The PDK used here is IHP SG13G2 with a modified .lib file: the timing, capacitance and power values were changed, while the .lef, .gds and wire RC files are unchanged. All results below are for the modified .lib, and differ from what the original PDK gives.

===== src/rtl/uart_ctrl_sequencer.sv =====
`default_nettype none
// ============================================================================
// Module   : uart_ctrl_sequencer
// Function : Drives the uart_top addr/data bus through the line-configuration
//            sequence and one TX byte (from a FIFO) or RX request at a time.
// Revision : 1.0 - initial release
// ============================================================================
module uart_ctrl_sequencer #(
  parameter int FIFO_DEPTH = 8,
  parameter int CFG_HOLD   = 2,
  parameter int TIMEOUT    = 65535
) (
  input  logic                          clk,
  input  logic                          rst,
  input  logic                          cfg_valid,
  output logic                          cfg_ready,
  input  logic [1:0]                    cfg_baud,
  input  logic [1:0]                    cfg_parity,
  input  logic [3:0]                    cfg_frame_len,
  input  logic                          cfg_stop,
  input  logic                          wr_valid,
  input  logic [7:0]                    wr_data,
  output logic                          wr_ready,
  output logic [$clog2(FIFO_DEPTH):0]   fifo_count,
  input  logic                          rx_req,
  output logic [7:0]                    rx_data,
  output logic                          rx_data_valid,
  output logic [2:0]                    uart_addr,
  output logic [7:0]                    uart_data,
  input  logic                          uart_tx_done,
  input  logic                          uart_rx_done,
  input  logic [7:0]                    uart_rx_data,
  output logic                          busy,
  output logic                          timeout_err
);

  localparam int c_PTR_W  = $clog2(FIFO_DEPTH);
  localparam int c_CNT_W  = c_PTR_W + 1;
  localparam int c_HOLD_W = (CFG_HOLD > 1) ? $clog2(CFG_HOLD) : 1;
  localparam int c_TMO_W  = (TIMEOUT > 1) ? $clog2(TIMEOUT) : 1;
  localparam logic [c_HOLD_W-1:0] c_HOLD_LAST = c_HOLD_W'(CFG_HOLD - 1);
  localparam logic [c_TMO_W-1:0]  c_TMO_LAST  = c_TMO_W'(TIMEOUT - 1);
  localparam logic [c_CNT_W-1:0]  c_DEPTH     = c_CNT_W'(FIFO_DEPTH);

  typedef enum logic [2:0] {
    S_IDLE     = 3'd0,
    S_CFG_BAUD = 3'd1,
    S_CFG_PAR  = 3'd2,
    S_CFG_LEN  = 3'd3,
    S_CFG_STOP = 3'd4,
    S_TX_RUN   = 3'd5,
    S_RX_RUN   = 3'd6
  } state_t;

  state_t                r_state, w_state_next;
  logic [c_HOLD_W-1:0]   r_hold;
  logic [c_TMO_W-1:0]    r_tmo;
  logic [1:0]            r_baud, r_parity, w_baud_n, w_parity_n;
  logic [3:0]            r_frame_len, w_frame_len_n;
  logic                  r_stop, w_stop_n;
  logic [7:0]            r_mem [FIFO_DEPTH];
  logic [c_PTR_W-1:0]    r_wr_ptr, r_rd_ptr;
  logic [c_CNT_W-1:0]    r_count, w_count_n;
  logic                  r_tx_done_q, r_rx_done_q;
  logic                  r_cfg_ready, r_wr_ready, r_busy, r_rx_valid, r_tmo_err;
  logic [7:0]            r_rx_data, r_uart_data, w_data_n;
  logic [2:0]            r_uart_addr, w_addr_n;
  logic                  w_cfg_take, w_pop, w_push, w_rx_take, w_tmo_fire;
  logic                  w_tx_rise, w_rx_rise, w_hold_end, w_tmo_hit;

  assign w_tx_rise  = uart_tx_done & ~r_tx_done_q;
  assign w_rx_rise  = uart_rx_done & ~r_rx_done_q;
  assign w_hold_end = (r_hold == c_HOLD_LAST);
  assign w_tmo_hit  = (TIMEOUT != 0) && (r_tmo == c_TMO_LAST);
  assign w_push     = wr_valid & r_wr_ready;

  always_comb begin
    w_state_next = r_state;
    w_cfg_take   = 1'b0;
    w_pop        = 1'b0;
    w_rx_take    = 1'b0;
    w_tmo_fire   = 1'b0;
    case (r_state)
      S_IDLE: begin
        if (cfg_valid && r_cfg_ready) begin
          w_cfg_take   = 1'b1;
          w_state_next = S_CFG_BAUD;
        end else if (r_count != '0) begin
          w_state_next = S_TX_RUN;
        end else if (rx_req) begin
          w_state_next = S_RX_RUN;
        end
      end
      S_CFG_BAUD: if (w_hold_end) w_state_next = S_CFG_PAR;
      S_CFG_PAR:  if (w_hold_end) w_state_next = S_CFG_LEN;
      S_CFG_LEN:  if (w_hold_end) w_state_next = S_CFG_STOP;
      S_CFG_STOP: if (w_hold_end) w_state_next = S_IDLE;
      S_TX_RUN: begin
        if (w_tx_rise) begin
          w_pop        = 1'b1;
          w_state_next = S_IDLE;
        end else if (w_tmo_hit) begin
          // a timed-out byte is dropped so the queue cannot wedge
          w_pop        = 1'b1;
          w_tmo_fire   = 1'b1;
          w_state_next = S_IDLE;
        end
      end
      S_RX_RUN: begin
        if (w_rx_rise) begin
          w_rx_take    = 1'b1;
          w_state_next = S_IDLE;
        end else if (w_tmo_hit) begin
          w_tmo_fire   = 1'b1;
          w_state_next = S_IDLE;
        end
      end
      default: w_state_next = S_IDLE;
    endcase

    w_baud_n      = w_cfg_take ? cfg_baud      : r_baud;
    w_parity_n    = w_cfg_take ? cfg_parity    : r_parity;
    w_frame_len_n = w_cfg_take ? cfg_frame_len : r_frame_len;
    w_stop_n      = w_cfg_take ? cfg_stop      : r_stop;

    // bus outputs are registered, so they are decoded from the next state
    w_addr_n = 3'b111;
    w_data_n = 8'h00;
    case (w_state_next)
      S_CFG_BAUD: begin w_addr_n = 3'b000; w_data_n = {6'b0, w_baud_n};      end
      S_CFG_PAR:  begin w_addr_n = 3'b001; w_data_n = {6'b0, w_parity_n};    end
      S_CFG_LEN:  begin w_addr_n = 3'b010; w_data_n = {4'b0, w_frame_len_n}; end
      S_CFG_STOP: begin w_addr_n = 3'b011; w_data_n = {7'b0, w_stop_n};      end
      S_TX_RUN:   begin w_addr_n = 3'b100; w_data_n = r_mem[r_rd_ptr];      end
      S_RX_RUN:   begin w_addr_n = 3'b101; w_data_n = 8'h00;                 end
      default:    begin w_addr_n = 3'b111; w_data_n = 8'h00;                 end
    endcase

    w_count_n = r_count;
    case ({w_push, w_pop})
      2'b10:   w_count_n = r_count + 1'b1;
      2'b01:   w_count_n = r_count - 1'b1;
      default: w_count_n = r_count;
    endcase
  end

  always_ff @(posedge clk) begin
    if (rst) begin
      r_state     <= S_IDLE;
      r_hold      <= '0;
      r_tmo       <= '0;
      r_baud      <= 2'b11;
      r_parity    <= 2'b01;
      r_frame_len <= 4'd5;
      r_stop      <= 1'b0;
      r_wr_ptr    <= '0;
      r_rd_ptr    <= '0;
      r_count     <= '0;
      r_tx_done_q <= 1'b0;
      r_rx_done_q <= 1'b0;
      r_cfg_ready <= 1'b1;
      r_wr_ready  <= 1'b1;
      r_busy      <= 1'b0;
      r_rx_valid  <= 1'b0;
      r_tmo_err   <= 1'b0;
      r_rx_data   <= 8'h00;
      r_uart_addr <= 3'b111;
      r_uart_data <= 8'h00;
    end else begin
      r_state     <= w_state_next;
      r_hold      <= (w_state_next != r_state) ? '0 : r_hold + 1'b1;
      r_tmo       <= (w_state_next != r_state) ? '0 : r_tmo + 1'b1;
      r_baud      <= w_baud_n;
      r_parity    <= w_parity_n;
      r_frame_len <= w_frame_len_n;
      r_stop      <= w_stop_n;
      if (w_push) r_wr_ptr <= r_wr_ptr + 1'b1;
      if (w_pop)  r_rd_ptr <= r_rd_ptr + 1'b1;
      r_count     <= w_count_n;
      r_tx_done_q <= uart_tx_done;
      r_rx_done_q <= uart_rx_done;
      r_cfg_ready <= (w_state_next == S_IDLE);
      r_wr_ready  <= (w_count_n < c_DEPTH);
      r_busy      <= (w_state_next != S_IDLE);
      r_rx_valid  <= w_rx_take;
      r_tmo_err   <= w_tmo_fire;
      if (w_rx_take) r_rx_data <= uart_rx_data;
      r_uart_addr <= w_addr_n;
      r_uart_data <= w_data_n;
    end
  end

  always_ff @(posedge clk) begin
    if (w_push) r_mem[r_wr_ptr] <= wr_data;
  end

  assign cfg_ready     = r_cfg_ready;
  assign wr_ready      = r_wr_ready;
  assign fifo_count    = r_count;
  assign rx_data       = r_rx_data;
  assign rx_data_valid = r_rx_valid;
  assign uart_addr     = r_uart_addr;
  assign uart_data     = r_uart_data;
  assign busy          = r_busy;
  assign timeout_err   = r_tmo_err;

endmodule
`default_nettype wire

===== config.mk =====
export PLATFORM = ihp-sg13g2
export DESIGN_NAME = uart_ctrl_sequencer
export DESIGN_NICKNAME = d
export VERILOG_FILES = /design/src/rtl/uart_ctrl_sequencer.sv
export SDC_FILE = /design/constraint.sdc
export NUM_CORES = 1
export LEC_CHECK = 0
export BUFFER_PORTS_ARGS = -buffer_cell sg13g2_buf_4
export CAP_MARGIN = 10
export CORE_UTILIZATION = 46
export DETAILED_ROUTE_END_ITERATION = 7
export LIB_FILES = /design/modified/sg13g2_stdcell_typ_1p20V_25C.lib
export PLACE_DENSITY = 0.76
export SYNTH_ARGS = -nofsm -noshare
export SYNTH_HDL_FRONTEND = slang
export SYNTH_SLANG_ARGS = --single-unit

===== constraint.sdc =====
create_clock -name clk -period 2.1 [get_ports clk]
set_input_delay 0.42 -clock clk [delete_from_list [all_inputs] [get_ports clk]]
set_output_delay 0.42 -clock clk [all_outputs]
set_load 0.01 [all_outputs]

===== ihp-sg13g2_excerpts/config.mk =====
# Excerpt of ihp-sg13g2/config.mk
# A value set with ?= is a default, which the design's own settings replace.
export DONT_USE_CELLS += \
sg13g2_lgcp_1 \
sg13g2_sighold \
sg13g2_slgcp_1 \
sg13g2_dfrbp_2
export IO_PLACER_V ?= Metal2
export IO_PLACER_H ?= Metal3
export CORE_MARGIN ?= 17.5
export PLACE_DENSITY ?= 0.65
export MIN_ROUTING_LAYER    ?= Metal2
export MAX_ROUTING_LAYER    ?= Metal5

===== ihp-sg13g2_excerpts/tech.lef =====
# Excerpt of ihp-sg13g2/lef/sg13g2_tech.lef
LAYER Metal1
  TYPE ROUTING ;
  DIRECTION HORIZONTAL ;
  PITCH 0.42 ;
  WIDTH 0.16 ;
END Metal1
LAYER Metal2
  TYPE ROUTING ;
  DIRECTION VERTICAL ;
  PITCH 0.48 ;
  WIDTH 0.20 ;
END Metal2
LAYER Metal3
  TYPE ROUTING ;
  DIRECTION HORIZONTAL ;
  PITCH 0.42 ;
  WIDTH 0.20 ;
END Metal3
LAYER Metal4
  TYPE ROUTING ;
  DIRECTION VERTICAL ;
  PITCH 0.48 ;
  WIDTH 0.20 ;
END Metal4
LAYER Metal5
  TYPE ROUTING ;
  DIRECTION HORIZONTAL ;
  PITCH 0.42 ;
  WIDTH 0.20 ;
END Metal5
# Excerpt of ihp-sg13g2/lef/sg13g2_stdcell.lef
SITE CoreSite
  CLASS CORE ;
  SIZE 0.48 BY 3.78 ;
END CoreSite

===== ihp-sg13g2_excerpts/setRC.tcl =====
# Excerpt of ihp-sg13g2/setRC.tcl
# Resistance in kohm and capacitance in pF, per um of wire. Final timing uses extracted values instead.
set_layer_rc -layer Metal2 -resistance 2.53519E-03 -capacitance 1.69121E-04
set_layer_rc -layer Metal3 -resistance 1.54329E-03 -capacitance 1.82832E-04
set_layer_rc -layer Metal4 -resistance 6.31424E-04 -capacitance 1.66454E-04
set_layer_rc -layer Metal5 -resistance 6.84051E-04 -capacitance 8.57431E-05
set_wire_rc -signal -resistance 2.07259E-03 -capacitance 1.73072E-04
set_wire_rc -clock -resistance 2.48603E-03 -capacitance 1.44812E-04

===== ihp-sg13g2_excerpts/modified/cells.lib =====
/* Modified .lib (not the original IHP SG13G2 values) */
/* Excerpt of the modified library that the flow read. It holds, for a selection of cell families,
   the type with the most instances after synthesis (run 1). It also covers part of the worst setup
   path after layout (run 1). Delay tables are given for some arcs of that path, cut to the rows and
   columns near its slews and loads. Of an arc's conditions, only those that set its delay on the
   path are kept. Further tables are examples, with their first few index points only. Other cells,
   attributes and tables are omitted. */
/* /design/modified/sg13g2_stdcell_typ_1p20V_25C.lib (modified) */
library (sg13g2_stdcell_typ_1p20V_25C) {
  delay_model : table_lookup;
  capacitive_load_unit (1,pf);
  leakage_power_unit : "1pW";
  time_unit : "1ns";
  voltage_unit : "1V";
  input_threshold_pct_fall : 50;
  input_threshold_pct_rise : 50;
  nom_voltage : 1.2;
  output_threshold_pct_fall : 50;
  output_threshold_pct_rise : 50;
  slew_lower_threshold_pct_fall : 20;
  slew_lower_threshold_pct_rise : 20;
  slew_upper_threshold_pct_fall : 80;
  slew_upper_threshold_pct_rise : 80;
  power_lut_template (POWER_7x7ds1) {
    variable_1 : input_transition_time;
    variable_2 : total_output_net_capacitance;
  }
  lu_table_template (TIMING_DELAY_7x7ds1) {
    variable_1 : input_net_transition;
    variable_2 : total_output_net_capacitance;
  }
  power_lut_template (passive_POWER_7x1ds1) {
    variable_1 : input_transition_time;
  }
  cell (sg13g2_a21oi_1) {
    area : 9.072;
    cell_leakage_power : 103.029;
    pin (Y) {
      direction : "output";
      function : "!((A1*A2)+B1)";
    }
    pin (A1) {
      direction : "input";
      capacitance : 0.00304406;
    }
    pin (A2) {
      direction : "input";
      capacitance : 0.00307998;
    }
    pin (B1) {
      direction : "input";
      capacitance : 0.00290707;
    }
  }
  cell (sg13g2_a221oi_1) {
    area : 14.5152;
    pin (Y) {
      direction : "output";
      function : "!((A1*A2)+(B1*B2)+C1)";
      timing () {
        related_pin : "B2";
        timing_sense : negative_unate;
        timing_type : combinational;
        when : "(A1 * !A2 * B1 * !C1)";
        cell_fall (TIMING_DELAY_7x7ds1) {
          index_1 ("0.0966, 0.174, 0.3294");
          index_2 ("0.001, 0.0234");
          values ( \
            "0.070406, 0.160266", \
            "0.088374, 0.188959", \
            "0.113849, 0.236485" \
          );
        }
      }
    }
    pin (A1) {
      direction : "input";
      capacitance : 0.00299622;
    }
    pin (A2) {
      direction : "input";
      capacitance : 0.00303249;
    }
    pin (B1) {
      direction : "input";
      capacitance : 0.00295378;
    }
    pin (B2) {
      direction : "input";
      capacitance : 0.0030508;
    }
    pin (C1) {
      direction : "input";
      capacitance : 0.00288446;
    }
  }
  cell (sg13g2_and2_1) {
    area : 9.072;
    cell_leakage_power : 189.902;
    pin (X) {
      direction : "output";
      function : "(A*B)";
      timing () {
        related_pin : "A";
        timing_sense : positive_unate;
        timing_type : combinational;
        cell_rise (TIMING_DELAY_7x7ds1) {
          index_1 ("0.0186, 0.0966, 0.174");
          index_2 ("0.001, 0.0234");
          values ( \
            "0.0603307, 0.122925", \
            "0.0896234, 0.153103", \
            "0.108846, 0.173077" \
          );
        }
      }
    }
    pin (A) {
      direction : "input";
      capacitance : 0.00170352;
    }
    pin (B) {
      direction : "input";
      capacitance : 0.0016992;
    }
  }
  cell (sg13g2_buf_1) {
    area : 7.2576;
    cell_leakage_power : 154.444;
    pin (X) {
      direction : "output";
      function : "A";
      timing () {
        related_pin : "A";
        timing_sense : positive_unate;
        timing_type : combinational;
        cell_fall (TIMING_DELAY_7x7ds1) {
          index_1 ("0.0186, 0.0966, 0.174");
          index_2 ("0.0234, 0.039");
          values ( \
            "0.141337, 0.187034", \
            "0.186198, 0.231981", \
            "0.214138, 0.260064" \
          );
        }
      }
    }
    pin (A) {
      direction : "input";
      capacitance : 0.00156174;
    }
  }
  cell (sg13g2_dfrbpq_1) {
    area : 48.9888;
    cell_leakage_power : 612.619;
    pin (Q) {
      direction : "output";
      function : "IQ";
      timing () {
        related_pin : "CLK";
        timing_sense : non_unate;
        timing_type : rising_edge;
        cell_fall (TIMING_DELAY_7x7ds1) {
          index_1 ("0.0186, 0.0966");
          index_2 ("0.0234, 0.039, 0.0648");
          values ( \
            "0.240486, 0.280291, 0.345988", \
            "0.283881, 0.323843, 0.389506" \
          );
        }
      }
    }
    pin (CLK) {
      direction : "input";
      capacitance : 0.0026035;
      internal_power () {
        rise_power (passive_POWER_7x1ds1) {
          index_1 ("0.0186, 0.0966, 0.174");
          values ( \
            "0.0187796, 0.0181228, 0.0181677" \
          );
        }
      }
    }
    pin (D) {
      direction : "input";
      capacitance : 0.00133444;
    }
    pin (RESET_B) {
      direction : "input";
      capacitance : 0.00478146;
    }
    ff (IQ,IQN) {
      clear : "RESET_B'";
      clocked_on : "CLK";
      next_state : "D";
    }
  }
  cell (sg13g2_inv_1) {
    area : 5.4432;
    cell_leakage_power : 58.593;
    pin (Y) {
      direction : "output";
      function : "!(A)";
      timing () {
        related_pin : "A";
        timing_sense : negative_unate;
        timing_type : combinational;
        cell_rise (TIMING_DELAY_7x7ds1) {
          index_1 ("0.0186, 0.0966");
          index_2 ("0.001, 0.0234");
          values ( \
            "0.0294075, 0.121403", \
            "0.0569618, 0.182152" \
          );
        }
      }
    }
    pin (A) {
      direction : "input";
      capacitance : 0.0028101;
    }
  }
  cell (sg13g2_mux2_1) {
    area : 18.144;
    cell_leakage_power : 261.119;
    pin (X) {
      direction : "output";
      function : "(!S*A0)+(S*A1)";
      timing () {
        related_pin : "A0";
        timing_sense : positive_unate;
        timing_type : combinational;
        cell_rise (TIMING_DELAY_7x7ds1) {
          index_1 ("0.0186, 0.0966");
          index_2 ("0.001, 0.0234, 0.039");
          values ( \
            "0.0979808, 0.185564, 0.240616", \
            "0.142025, 0.230021, 0.285192" \
          );
        }
      }
      internal_power () {
        related_pin : "S";
        rise_power (POWER_7x7ds1) {
          index_1 ("0.0186, 0.0966, 0.174");
          index_2 ("0.001, 0.0234, 0.039");
          values ( \
            "0.00925831, 0.00964652, 0.00967457", \
            "0.00916514, 0.00953366, 0.00959323", \
            "0.00913331, 0.00942962, 0.00949246" \
          );
        }
      }
    }
    pin (A0) {
      direction : "input";
      capacitance : 0.00255811;
    }
    pin (A1) {
      direction : "input";
      capacitance : 0.00265384;
    }
    pin (S) {
      direction : "input";
      capacitance : 0.00464629;
    }
  }
  cell (sg13g2_nand2_1) {
    area : 7.2576;
    cell_leakage_power : 117.806;
    pin (Y) {
      direction : "output";
      function : "!(A*B)";
    }
    pin (A) {
      direction : "input";
      capacitance : 0.0024819;
    }
    pin (B) {
      direction : "input";
      capacitance : 0.00256118;
    }
  }
  cell (sg13g2_nand2b_1) {
    area : 9.072;
    pin (Y) {
      direction : "output";
      function : "!(!A_N*B)";
      timing () {
        related_pin : "A_N";
        timing_sense : positive_unate;
        timing_type : combinational;
        cell_fall (TIMING_DELAY_7x7ds1) {
          index_1 ("0.0966, 0.174");
          index_2 ("0.001, 0.0234");
          values ( \
            "0.0730407, 0.147445", \
            "0.0884268, 0.16306" \
          );
        }
      }
    }
    pin (A_N) {
      direction : "input";
      capacitance : 0.00192827;
    }
    pin (B) {
      direction : "input";
      capacitance : 0.00260182;
    }
  }
  cell (sg13g2_nor2_1) {
    area : 7.2576;
    cell_leakage_power : 61.3634;
    pin (Y) {
      direction : "output";
      function : "!(A+B)";
      internal_power () {
        related_pin : "B";
        rise_power (POWER_7x7ds1) {
          index_1 ("0.0186, 0.0966");
          index_2 ("0.001, 0.0234");
          values ( \
            "0.00251203, 0.00298187", \
            "0.00241821, 0.00269703" \
          );
        }
      }
    }
    pin (A) {
      direction : "input";
      capacitance : 0.00310149;
    }
    pin (B) {
      direction : "input";
      capacitance : 0.00297744;
    }
  }
  cell (sg13g2_nor4_1) {
    area : 10.8864;
    pin (Y) {
      direction : "output";
      function : "!(A+B+C+D)";
      timing () {
        related_pin : "A";
        timing_sense : negative_unate;
        timing_type : combinational;
        cell_rise (TIMING_DELAY_7x7ds1) {
          index_1 ("0.0966, 0.174, 0.3294");
          index_2 ("0.001, 0.0234");
          values ( \
            "0.20186, 0.584402", \
            "0.225957, 0.612014", \
            "0.258859, 0.660886" \
          );
        }
      }
    }
    pin (A) {
      direction : "input";
      capacitance : 0.00304648;
    }
    pin (B) {
      direction : "input";
      capacitance : 0.00306306;
    }
    pin (C) {
      direction : "input";
      capacitance : 0.00303178;
    }
    pin (D) {
      direction : "input";
      capacitance : 0.00288924;
    }
  }
  cell (sg13g2_o21ai_1) {
    area : 9.072;
    cell_leakage_power : 159.566;
    pin (Y) {
      direction : "output";
      function : "!((A1+A2)*B1)";
      timing () {
        related_pin : "A1";
        timing_sense : negative_unate;
        timing_type : combinational;
        cell_rise (TIMING_DELAY_7x7ds1) {
          index_1 ("0.0186, 0.0966");
          index_2 ("0.001, 0.0234, 0.039");
          values ( \
            "0.0862255, 0.288479, 0.426969", \
            "0.122999, 0.330281, 0.469137" \
          );
        }
      }
    }
    pin (A1) {
      direction : "input";
      capacitance : 0.0028321;
    }
    pin (A2) {
      direction : "input";
      capacitance : 0.0028061;
    }
    pin (B1) {
      direction : "input";
      capacitance : 0.00269609;
    }
  }
  cell (sg13g2_or4_1) {
    area : 14.5152;
    cell_leakage_power : 95.5639;
    pin (X) {
      direction : "output";
      function : "(A+B+C+D)";
      timing () {
        related_pin : "A";
        timing_sense : positive_unate;
        timing_type : combinational;
        cell_rise (TIMING_DELAY_7x7ds1) {
          index_1 ("0.0186, 0.0966");
          index_2 ("0.001, 0.0234, 0.039");
          values ( \
            "0.051338, 0.104265, 0.137846", \
            "0.0840788, 0.13689, 0.170482" \
          );
        }
      }
    }
    pin (A) {
      direction : "input";
      capacitance : 0.00253609;
    }
    pin (B) {
      direction : "input";
      capacitance : 0.00244721;
    }
    pin (C) {
      direction : "input";
      capacitance : 0.0024151;
    }
    pin (D) {
      direction : "input";
      capacitance : 0.00233464;
    }
  }
  cell (sg13g2_tiehi) {
    area : 7.2576;
    cell_leakage_power : 48.1949;
    pin (L_HI) {
      direction : "output";
      function : "1";
    }
  }
  cell (sg13g2_xor2_1) {
    area : 14.5152;
    cell_leakage_power : 275.377;
    pin (X) {
      direction : "output";
      function : "(A^B)";
      timing () {
        related_pin : "A";
        timing_sense : non_unate;
        timing_type : combinational;
        cell_rise (TIMING_DELAY_7x7ds1) {
          index_1 ("0.0186, 0.0966, 0.174");
          index_2 ("0.001, 0.0234");
          values ( \
            "0.0775186, 0.25168", \
            "0.115288, 0.295372", \
            "0.138402, 0.332152" \
          );
        }
      }
    }
    pin (A) {
      direction : "input";
      capacitance : 0.00413659;
    }
    pin (B) {
      direction : "input";
      capacitance : 0.00369764;
    }
  }
}

The following results are with the modified .lib, not the original.
=== After elaboration in Yosys (flattened, before gate mapping) ===
Memory sizes are Yosys's and may differ from the RTL's. A register that Yosys moved wholly into a read port is not among the register bits.
Cells that the tools add are included.

* Add/subtract/negate cells: 6
* Bitwise logic cells: 5
* Order comparisons: 1
* Multiplexer cells: 32
* Equal/unequal tests: 16
* Reduce and logical (&&, ||, !) cells: 6

{| class="wikitable"
|+ Operators by type and width
! operator !! count
|-
| $pmux 8 s5 || 1
|-
| $mux 3 || 12
|-
| $pmux 3 s7 || 1
|-
| $eq 3x3->1 const B || 6
|-
| $pmux 3 s6 || 1
|-
| $add 16x1->16 const B || 1
|-
| $eq 16x16->1 const B || 1
|-
| $eq 3x2->1 const B || 4
|-
| $mux 1 || 12
|-
| $pmux 4 s2 || 1
|-
| $add 3x1->3 const B || 2
|-
| $eq 3x1->1 const B || 2
|-
| $logic_not 3->1 || 2
|-
| $add 4x1->4 const B || 1
|-
| $lt 4x4->1 const B || 1
|-
| $mux 2 || 2
|-
| $mux 4 || 1
|-
| $reduce_bool 4->1 || 1
|-
| $sub 4x1->4 const B || 1
|-
| $and 1x1->1 || 3
|-
| $ne 3x3->1 || 1
|-
| $reduce_bool 3->1 || 1
|-
| $eq 2x1->1 const B || 1
|-
| $eq 2x2->1 const B || 1
|-
| other kinds (5) || 6
|}

* Logic and storage cells: 87
* Memories: 1
* Memory bits (writable): 64
* Register bits after elaboration: 65

{| class="wikitable"
|+ Memories
! name !! words !! bits a word !! read ports !! clocked after memory_dff !! write ports !! RTL line !! source
|-
| r_mem || 8 || 8 || 1 || 1 || 1 || 61 || <nowiki>logic [7:0] r_mem [FIFO_DEPTH];</nowiki>
|}

=== Logic depth before layout (Yosys ltp) ===
Gate-level depths: netlist (run 1).

* Depth in word-level cells: 7
* Mapped depth: 10

=== Worst setup path after synthesis (run 1) ===
OpenSTA, ideal clock, no wires.

* Path type: in2reg
* Start: input port cfg_valid
* End: register r_uart_data[4], in the netlist uart_data[4]
* Data required time: 1951 ps
* Library setup time: 149 ps
* Path slack: 507 ps
* Stages on the path: 9
* Arrival: 1444 ps
* Cells stage by stage: and2_1 -> buf_1 -> o21ai_1 -> a21o_1 -> buf_2 -> o21ai_1 -> buf_8 -> nand4_1 -> nor2_1

* Longest elaborated chain between the ends: 5
* Elaborated cells on any way between the ends: 9
* Those cells by class: eq/ne: 5; mux: 3; reduce/logical: 1

{| class="wikitable"
|+ RTL lines
! what !! RTL line !! source
|-
| start, declared || 15 || <nowiki>input logic cfg_valid,</nowiki>
|-
| $logic_and 1x1->1 * || 85 || <nowiki>if (cfg_valid && r_cfg_ready) begin</nowiki>
|-
| $mux 3 * || 85 ||
|-
| $pmux 3 s7 * || 83 || <nowiki>case (r_state)</nowiki>
|-
| $eq 3x3->1, or another cell as far along || 129 || <nowiki>case (w_state_next)</nowiki>
|-
| $pmux 8 s5 * || 129 ||
|-
| end signal, assigned || 189 || <nowiki>r_uart_data <= w_data_n;</nowiki>
|-
| end, declared || 66 || <nowiki>logic [7:0] r_rx_data, r_uart_data, w_data_n;</nowiki>
|}

Every way passes the cells marked *; elsewhere a longest branch is shown, timed or not.
A chain may end at the register's enable or synchronous reset.

=== Worst setup path in the final report (run 1) ===
* Start: register r_count[2], in the netlist fifo_count[2]
* End: register r_tmo[7]

* Longest elaborated chain between the ends: 6

{| class="wikitable"
|+ RTL lines
! what !! RTL line !! source
|-
| start, declared || 63 || <nowiki>logic [c_CNT_W-1:0] r_count, w_count_n;</nowiki>
|-
| start signal, assigned || 179 || <nowiki>r_count <= w_count_n;</nowiki>
|-
| $reduce_bool 4->1 || 88 || <nowiki>end else if (r_count != '0) begin</nowiki>
|-
| $mux 3 || 88 ||
|-
| $mux 3 || 85 ||
|-
| $pmux 3 s7 || 83 ||
|-
| $ne 3x3->1 || 172 || <nowiki>r_tmo <= (w_state_next != r_state) ? '0 : r_tmo + 1'b1;</nowiki>
|-
| $reduce_or 2->1 (no line) || -- ||
|-
| end signal, assigned || 172 ||
|-
| end, declared || 57 || <nowiki>logic [c_TMO_W-1:0] r_tmo;</nowiki>
|}

Every way passes these cells.

=== The excerpt's cells in the synthesized netlist (run 1) ===
{| class="wikitable"
|+ Instances and area
! cell type !! count !! area (µm²)
|-
| dfrbpq_1 || 132 || 6466.5
|-
| mux2_1 || 82 || 1487.8
|-
| nor2_1 || 47 || 341.1
|-
| buf_1 || 37 || 268.5
|-
| nand2_1 || 22 || 159.7
|-
| a21oi_1 || 21 || 190.5
|-
| o21ai_1 || 17 || 154.2
|-
| and2_1 || 15 || 136.1
|-
| xor2_1 || 12 || 174.2
|-
| nand2b_1 || 10 || 90.7
|-
| inv_1 || 8 || 43.5
|-
| nor4_1 || 6 || 65.3
|-
| or4_1 || 4 || 58.1
|-
| a221oi_1 || 2 || 29.0
|-
| tiehi || 1 || 7.3
|-
| types not in the excerpt (17) || 122 || 1846.7
|-
| all cells || 538 || 11519.3
|}

=== Cell delays on the worst setup path of the routed design (run 1) ===
Extracted parasitics: loads include the wires, and delays are computed at the effective capacitance, not at the whole load.

* Path type: reg2reg
* Launch clock arrival: 0.4296 ns

{| class="wikitable"
|+ Arcs
! cell type !! arc !! transitions !! input wire delay (ns) !! slew at the input (ns) !! load (pF) !! cell delay (ns) !! output arrival (ns)
|-
| dfrbpq_1 || CLK to Q || rise to fall || 0.0000 || 0.0319 || 0.0318 || 0.2690 || 0.6986
|-
| nor4_1 || A to Y || fall to rise || 0.0002 || 0.1181 || 0.0104 || 0.3694 || 1.0682
|-
| a221oi_1 || B2 to Y || rise to fall || 0.0002 || 0.3292 || 0.0119 || 0.1733 || 1.2417
|-
| nand2b_1 || A_N to Y || fall to fall || 0.0002 || 0.1219 || 0.0119 || 0.1143 || 1.3562
|-
| o21ai_1 || A1 to Y || fall to rise || 0.0000 || 0.0736 || 0.0067 || 0.1642 || 1.5205
|-
| nand4_1 || B to Y || rise to fall || 0.0001 || 0.1314 || 0.0028 || 0.0931 || 1.6136
|-
| buf_2 || A to X || fall to fall || 0.0000 || 0.0758 || 0.0280 || 0.1625 || 1.7762
|-
| buf_1 || A to X || fall to fall || 0.0010 || 0.0730 || 0.0348 || 0.2059 || 1.9830
|-
| nor2_1 || A to Y || fall to rise || 0.0005 || 0.1485 || 0.0036 || 0.1308 || 2.1144
|}

* Arrival: 2.1144 ns
* Data required time: 2.3778 ns
* Path slack: 0.2634 ns

The following results are with the modified .lib, not the original.
==> results of run 1 <==
how the worst max path moves through the flow:
| stage | startpoint | end | slack, ps | cells past startpoint |
|---|---|---|---|---|
| 6_report | fifo_count[2] | r_tmo[7] | 260 | 8 |
| 5_1_grt | fifo_count[2] | r_tmo[7] | 60 | 8 |
| 4_1_cts | fifo_count[2] | r_tmo[4] | 160 | 7 |
| 3_5_place_dp | fifo_count[2] | r_tmo[4] | 250 | 7 |
| 3_3_place_gp | cfg_valid | r_tmo[5] | 430 | 8 |
| 2_1_floorplan | cfg_valid | uart_data[4] | 510 | 9 |
Yosys cell counts, types with 10 or more instances:
library cell	number
a21oi_1	21
o21ai_1	17
nand2b_1	10
buf_2	13
dfrbpq_1	132
nand2_1	22
nor2b_1	18
xnor2_1	11
xor2_1	12
nor2_1	47
buf_1	37
mux4_1	16
mux2_1	82
and2_1	15
flip-flops by register name, summed over array words and instances, names as in the netlist, named ones only:
signal and cells:
r_hold 1, r_rd_ptr 3, uart_addr 3, r_frame_len 4, rx_data_valid 1, r_wr_ptr 3
timeout_err 1, r_tmo 16, rx_data 8, wr_ready 1, busy 1, fifo_count 4
cfg_ready 1, r_rx_done_q 1, r_parity 2, r_mem 64, r_stop 1, r_baud 2
uart_data 8, r_tx_done_q 1, r_state 3
cell families (layout without fill, tap and decap cells):
logic type	count (synthesis)	in the layout	share of synthesized area, %
compound gates	52	52	4.423
simple gates	165	165	12.77
other cells	1	132	0.06300
buf+inv	67	154	5.497
flops	132	132	56.14
xor+xnor	23	23	2.898
mux	98	98	18.21
metal layers:
layer   share of wire [%]  vias up
Metal1                  -     2279
Metal2                 55     1912
Metal3                 42       78
Metal4                2.8        0
Metal5                  0        -
final cells by class:
cell class	count	area [um^2]	area share, %
sequential	132	6467	44.54
multi-input combinational	338	4413	30.40
clock buffer	49	1504	10.36
timing repair buffer	93	1110	7.649
tie	132	958.0	6.599
inverter	8	43.55	0.3000
clock inverter	4	21.77	0.1500
timing repair:
action,4_1_cts,5_1_grt
endpoints found under the setup margin,0,8
setup buffers,0,4
resized for setup,0,0
tightest hold or removal path, stage by stage:
cell	delay, ps
buf_4	70
nand2_1	20
a21oi_1	40
power groups by stage:
stage | combinational (mW) | clock, mW | sequential (mW)
4_1_cts | 1.30 | 4.36 | 6.95
3_3_place_gp | 1.25 | 0 | 6.99
2_1_floorplan | 1.09 | 0 | 6.94
3_5_place_dp | 1.28 | 0 | 7.00
6_report | 1.33 | 4.33 | 6.94
5_1_grt | 1.46 | 4.49 | 6.98
per-stage QoR:
stage          instance area (um^2)  utilization, %
5_1_grt                       14520           59.32
4_1_cts                       14490           59.19
2_1_floorplan                 12470               -
3_5_place_dp                  12960           52.95
6_report                      14520           59.32
3_3_place_gp                  12960           52.95
==> impl_metrics.tcl, run 1 <==
set metrics [dict create \
    status "finished with violations" \
    violations "fanout limit" \
    netlist.area_leader.share_pct 56.14 \
    routabilityCongestion 0.4497 \
    min_path_cells 3 \
    via_count 4269 \
    grt_first_pass_wirelength_um 30920 \
    antenna_left 0 \
    ys_seq_area_share_pct 56.14 \
    fin_cells 756 \
    drt-total-wl_um 19300 \
    hold_start "uart_rx_data[4]" \
    clkPwrFrac_pct 34.3 \
    end_kind "flip-flop" \
    firstDrtPassIters 4 \
    drv_fanout 1 \
    swShare_pct 11.63 \
    start_kind "flip-flop" \
    grt_most_used_layer "Metal2" \
    finalCritPeriodShare_pct 87.46 \
    cts_num_sinks 132 \
    critPathMaxStageDelay_ps 370 \
    slowest_stage "nor4_1" \
    drv_cap 0 \
    period_minus_slack_ps 1837 \
    ir_drop_uv 23300 \
    drt-metal2-wl_um 10700 \
    ys_types 32 \
    core.rowCount 41 \
    synth_top_area_cell "dfrbpq_1" \
    grt_use_total_pct 7.154 \
    required_ps 2380 \
    syn_area_um2 11520 \
    drv_slew 0 \
    wl_metal3_um 8051 \
    rsz0062_at_grt "no" \
    design.core.area_um2 24470 \
    arrival_ps 2110 \
    power_frac_seq_pct 55.1 \
    cts_buffer_depth 3 \
    initial_core_util_pct 47.07 \
    final-setup-viol-count 0 \
    p_comb_share_pct 10.5 \
    htree_levels 5 \
    fp.dieW_um 193.3 \
    ys_ff_latch 132 \
    drc 0 \
    die_h_um 193.3 \
    die-area_um2 37350 \
    ios 60 \
    p_int_mw 11.13 \
    wire_per_inst_um 25.53 \
    crit_chain "nor4_1, a221oi_1, nand2b_1, o21ai_1, nand4_1, buf_2, buf_1, nor2_1" \
    relSlewSlack_pct 83.44 \
    clock_skew_ps 9.881 \
    cp_max_fo 8 \
    power.net_switching_mw 1.465 \
    worstMarginPinSlew_ps 415.2 \
    crit_type "reg2reg" \
    fill_cells 1187 \
    dp_hpwl_um 13960 \
    total_power_mw 12.60 \
    drive_gt1_share_pct 14.95 \
    p_leak_nw 688.0 \
    path_clk_slew_ps 30 \
    grt_max_degree 17 \
    hold_end "rx_data[4]" \
    max_freq_mhz 544.5 \
    grt_pass1_vias 4684 \
    synthFlopType "dfrbpq_1" \
    r2r_slack_ps 260 \
    use_metal4_pct 0.09514 \
    nNetsFinal 786 \
    antennaDiodeCount 0 \
    ctsHoldBuffers 0 \
    powerDensity_nw_per_um2 867.7 \
    reg2reg_from "fifo_count[2]" \
    tap_cells 0 \
    gr-usage-metal2_pct 18.47 \
    whs_ps 167.1 \
    io_buffers 59 \
    clock_latency_ps 440 \
    setup_ws_ps 263.4 \
    critPathTopFamily "simple AND/OR/NAND/NOR gates" \
    numCtsBuffers 49 \
    avgViaCountPerCell 5.647 \
    final_cell_mix "dfrbpq_1 (132), tiehi (132), mux2_1 (82)" \
    hold_violations 0 \
    path_buf_inv 2 \
    grt_use_metal3_pct 10.84 \
    place_ws_ps 250.6 \
    synth_warnings 1 \
    antenna_found_initial 0 \
    synth_area_leaders "dfrbpq_1 (56%), mux2_1 (13%), mux4_1 (5.3%)" \
    syn_area_per_cell_um2 21.41 \
    cts-root-buf "buf_8" \
    finalSetupTns_ps 0 \
    area_growth_syn_to_layout_pct 26.02 \
    syn_inst 538 \
    placed_cells 699 \
    drt_iter0_drc 260 \
    tritoncts "built" \
    wl_metal4_um 547 \
    rr_worst_depth 8 \
    min_path_type "in2reg" \
    grt-ovfl-total 0 \
    worst_r2r_endpoint "r_tmo[7]" \
]
Power figures use the tool's default switching activity.
==> inputs of run 2 (changes only) <==
- CORE_ASPECT_RATIO: default -> 0.6
- SKIP_LAST_GASP: default -> 1
The following results are with the modified .lib, not the original.
==> run 2 against run 1 <==
  * The flow still finishes with violations (fanout limit)
  * First-iteration DRC count is 7.3% lower
  * Sequential cell count stayed put
  * Fmax is 0.77% higher
  * Clock power hardly changed
  * Utilization is 0.54 points lower
  * Cell area hardly changed
  * Largest power group unchanged
  * Highest routed layer unchanged
==> impl_metrics.tcl, run 2 (same netlist as run 1, synthesis figures left out) <==
set metrics [dict create \
    status "finished with violations" \
    violations "fanout limit" \
    cp_max_fo 8 \
    antenna_left 0 \
    drv_cap 0 \
    path_buf_inv 1 \
    largest_register "r_mem" \
    crit_chain "buf_1, nor2b_1, a22oi_1, nor2b_1, o21ai_1, nand4_1, nor2_1" \
    p_leak_nw 698.4 \
    post_cts_resized 0 \
    rsz0062_at_grt "no" \
    crit_cells 7 \
    antenna_found_initial 0 \
    fin_cells 755 \
    clock_skew_ps 10.71 \
    min_path_cells 3 \
    drc 0 \
    initial_core_util_pct 46.68 \
    worstMarginPinSlew_ps 466.7 \
    io_buffers 59 \
    relSlewSlack_pct 81.39 \
    reg2reg_from "r_state[1]" \
    grt_first_pass_wirelength_um 32360 \
    tritoncts "built" \
    required_ps 2370 \
    powerDensity_nw_per_um2 870.1 \
    final-setup-viol-count 0 \
    nNetsFinal 785 \
    design.core.area_um2 24680 \
    max_freq_mhz 548.7 \
    routabilityCongestion 0.4631 \
    final_cell_mix "dfrbpq_1 (132), tiehi (132), mux2_1 (82)" \
    crit_path_frequent_cell "nor2b_1" \
    cts_post_setup_buffers_inserted 0 \
    core.rowCount 32 \
    wl_metal4_um 247 \
    grt_pass1_vias 4644 \
    r2r_slack_ps 280 \
    firstDrtPassIters 4 \
    drt-total-wl_um 20360 \
    tap_cells 0 \
    path_clk_slew_ps 30 \
    fp.dieW_um 239.3 \
    drv_fanout 1 \
    drive_gt1_share_pct 14.57 \
    hold_start "uart_rx_data[0]" \
    die_h_um 157.6 \
    grt_use_total_pct 7.577 \
    area_growth_syn_to_layout_pct 25.91 \
    min_path_type "in2reg" \
    ctsHoldBuffers 0 \
    ir_drop_uv 7051 \
    grt_max_degree 17 \
    finalSetupTns_ps 0 \
    clock_latency_ps 440 \
    cts_buffer_depth 3 \
    end_kind "flip-flop" \
    wl_metal3_um 9569 \
    fill_cells 1192 \
    hold_end "rx_data[0]" \
    ios 60 \
    htree_levels 5 \
    antennaDiodeCount 0 \
    crit_type "reg2reg" \
    largest_register_ff_count 64 \
    critPathMaxStageDelay_ps 300 \
    drt-metal2-wl_um 10550 \
    top_regs "r_mem x64, r_tmo x16" \
    dp_hpwl_um 15130 \
    die-area_um2 37710 \
    start_kind "flip-flop" \
    rr_worst_depth 7 \
    placed_cells 702 \
    numCtsBuffers 49 \
    critPathTopFamily "simple AND/OR/NAND/NOR gates" \
    grt-ovfl-total 0 \
    slowest_stage "nand4_1" \
    wire_per_inst_um 26.97 \
    utilization_pct 58.78 \
    period_minus_slack_ps 1823 \
    arrival_ps 2090 \
    cts_num_sinks 132 \
    via_count 4324 \
    cts-root-buf "buf_8" \
    avgViaCountPerCell 5.727 \
    drv_slew 0 \
    hold_violations 0 \
    finalCritPeriodShare_pct 86.79 \
    drt_iter0_drc 241 \
    worst_r2r_endpoint "uart_data[7]" \
]
[run 2: cell count changes in the layout (fill, tap and decap cells not counted), sizes merged]
cell	previous run	this run
buf	142	141
[run 2: worst max-delay path by stage]
stage               slack [ps]  startpoint      endpoint
finish                     280  r_state[1]  uart_data[7]
detailed placement         320    wr_valid   r_mem[3][0]
global placement           390  r_state[1]  uart_data[6]
floorplan                  510   cfg_valid  uart_data[4]
CTS                        320  r_state[1]  uart_data[7]
global route                60  r_state[1]  uart_data[7]
[run 2: metrics by stage]
step	setup slack [ps]	hold WS [ps]	cell area (um^2)	total power, mW
after floorplan	506.7	352.8	12470	8.034
after global placement	386.9	331.6	12980	8.265
after detailed placement	322.7	339.3	12980	8.321
after CTS	317.9	141.7	14500	12.64
after global routing	62.87	136.4	14500	12.95
final	277.4	163.0	14500	12.62
[run 2: routing by layer]
layer	vias to the layer above	part of all wire (%)	GRT usage (%)
Metal1	2281	-	-
Metal2	1980	52	18.32
Metal3	63	47	12.69
Metal4	0	1.2	0
Metal5	-	0	0
[run 2: power by group]
group / total [mW] / internal (mW) / switching [mW]
logic: 1.32 / 0.766 / 0.558
registers: 6.96 / 6.79 / 0.167
clock network: 4.34 / 3.56 / 0.781
total: 12.6 / 11.1 / 1.51
[run 2: tightest hold or removal path: stages]
cell and delay (ps):
buf_4 70, nand2_1 30, a21oi_1 40
[run 2: area by class of cell]
cell class	instances	area, um^2	area share, %
clock inverters	4	21.77	0.1501
multi-input cells	338	4413	30.42
flip-flops and latches	132	6467	44.58
repair buffers	92	1098	7.568
inverters	8	43.55	0.3002
clock buffers	49	1504	10.37
tie cells	132	958.0	6.605
==> inputs of run 3 (changes only) <==
- CTS_BUF_LIST: default -> sg13g2_buf_4
The following results are with the modified .lib, not the original.
==> run 3 against run 2 <==
  * The flow still finishes with violations (fanout limit)
  * Cell area is 5.5% lower
  * Critical path depth is 1 higher
  * Global-route usage shrank 0.15 points
  * Sequential share of layout area rose by 2.6 points
  * Hold slack got worse by 56 ps
  * Wire length shrank 1.8%
  * Critical endpoint is now uart_data[0]
  * Largest power group unchanged
==> impl_metrics.tcl, run 3 (same netlist as run 1, synthesis figures left out) <==
set metrics [dict create \
    firstDrtPassIters 4 \
    avgViaCountPerCell 5.679 \
    final-setup-viol-count 0 \
    reg2reg_from "r_state[1]" \
    rr_worst_depth 8 \
    cts_post_setup_buffers_inserted 0 \
    dp_hpwl_um 15130 \
    ctsHoldBuffers 0 \
    required_ps 2440 \
    design.core.area_um2 24680 \
    ir_drop_uv 6074 \
    min_path_cells 3 \
    area_growth_syn_to_layout_pct 19.03 \
    finalCritPeriodShare_pct 87.32 \
    min_path_type "in2reg" \
    grt_use_total_pct 7.426 \
    die_h_um 157.6 \
    grt_first_pass_wirelength_um 31900 \
    routabilityCongestion 0.4631 \
    path_clk_slew_ps 50 \
    r2r_slack_ps 270 \
    post_cts_resized 0 \
    clock_latency_ps 490 \
    htree_levels 5 \
    fp.dieW_um 239.3 \
    grt_pass1_vias 4649 \
    top_regs "r_mem x64, r_tmo x16" \
    utilization_pct 55.57 \
    drv_cap 0 \
    drt-total-wl_um 20000 \
    antennaDiodeCount 0 \
    end_kind "flip-flop" \
    core.rowCount 32 \
    nNetsFinal 785 \
    start_kind "flip-flop" \
    violations "fanout limit" \
    arrival_ps 2170 \
    drv_slew 0 \
    tritoncts "built" \
    worstMarginPinSlew_ps 459.5 \
    drive_gt1_share_pct 14.57 \
    ios 60 \
    powerDensity_nw_per_um2 743.7 \
    hold_end "rx_data[0]" \
    place_ws_ps 322.7 \
    cp_max_fo 8 \
    crit_type "reg2reg" \
    drc 0 \
    numCtsBuffers 49 \
    die-area_um2 37710 \
    antenna_found_initial 0 \
    fill_cells 1266 \
    max_freq_mhz 545.4 \
    cts-root-buf "buf_4" \
    initial_core_util_pct 46.68 \
    tap_cells 0 \
    grt_max_degree 17 \
    worst_r2r_endpoint "uart_data[0]" \
    status "finished with violations" \
    largest_register_ff_count 64 \
    hold_start "uart_rx_data[0]" \
    antenna_left 0 \
    io_buffers 59 \
    rsz0062_at_grt "no" \
    via_count 4288 \
    period_minus_slack_ps 1834 \
    largest_register "r_mem" \
    drv_fanout 1 \
    final_cell_mix "dfrbpq_1 (132), tiehi (132), buf_4 (108)" \
    drt_iter0_drc 247 \
    wire_per_inst_um 26.49 \
    setup_ws_ps 266.4 \
    hold_violations 0 \
    p_leak_nw 697.2 \
    relSlewSlack_pct 81.68 \
    finalSetupTns_ps 0 \
    cts_num_sinks 132 \
    clock_skew_ps 16.43 \
    crit_start "r_state[1]" \
    cts_buffer_depth 3 \
    grt-ovfl-total 0 \
]
run 3: layout make-up:
cell class	count	area (um^2)	share of cell area, %
Sequential cell	132	6467	47.16
Multi-Input combinational cell	338	4413	32.18
Inverter	8	43.55	0.3176
Timing Repair Buffer	92	1098	8.006
Tie cell	132	958.0	6.987
Clock inverter	4	21.77	0.1588
Clock buffer	49	711.2	5.187
run 3: routing by layer:
layer	track usage, %	wire length [um]	share of wire (%)
Metal5	0	0	0
Metal2	17.53	10110	51
Metal3	12.75	9599	48
Metal4	0	290	1.4
run 3: worst max path at each step:
stage	end	slack, ps
2_1_floorplan	uart_data[4]	510
3_3_place_gp	uart_data[6]	390
3_5_place_dp	r_mem[3][0]	320
4_1_cts	uart_data[7]	310
5_1_grt	uart_data[7]	50
6_report	uart_data[0]	270
run 3: stage by stage:
step,power (mW),hold slack (ps),instances,cell area [um^2]
2_1_floorplan,8.034,352.8,669,12470
3_3_place_gp,8.265,331.6,702,12980
3_5_place_dp,8.321,339.3,702,12980
4_1_cts,10.20,88.69,755,13710
5_1_grt,10.51,52.15,755,13710
6_report,10.20,106.7,755,13710
run 3: report_power, final:
| part | internal [mW] | switching [mW] |
|---|---|---|
| Combinational | 0.765 | 0.557 |
| Sequential | 6.76 | 0.164 |
| Clock | 1.34 | 0.601 |
| Total | 8.87 | 1.32 |
run 3: worst max-delay path, cell delays in order, from the launching register on:
cell and delay, ps:
dfrbpq_1 320, buf_1 240, nor2b_1 150, a22oi_1 150, nor2b_1 260, o21ai_1 140
buf_1 190, a221oi_1 150, a21oi_1 90
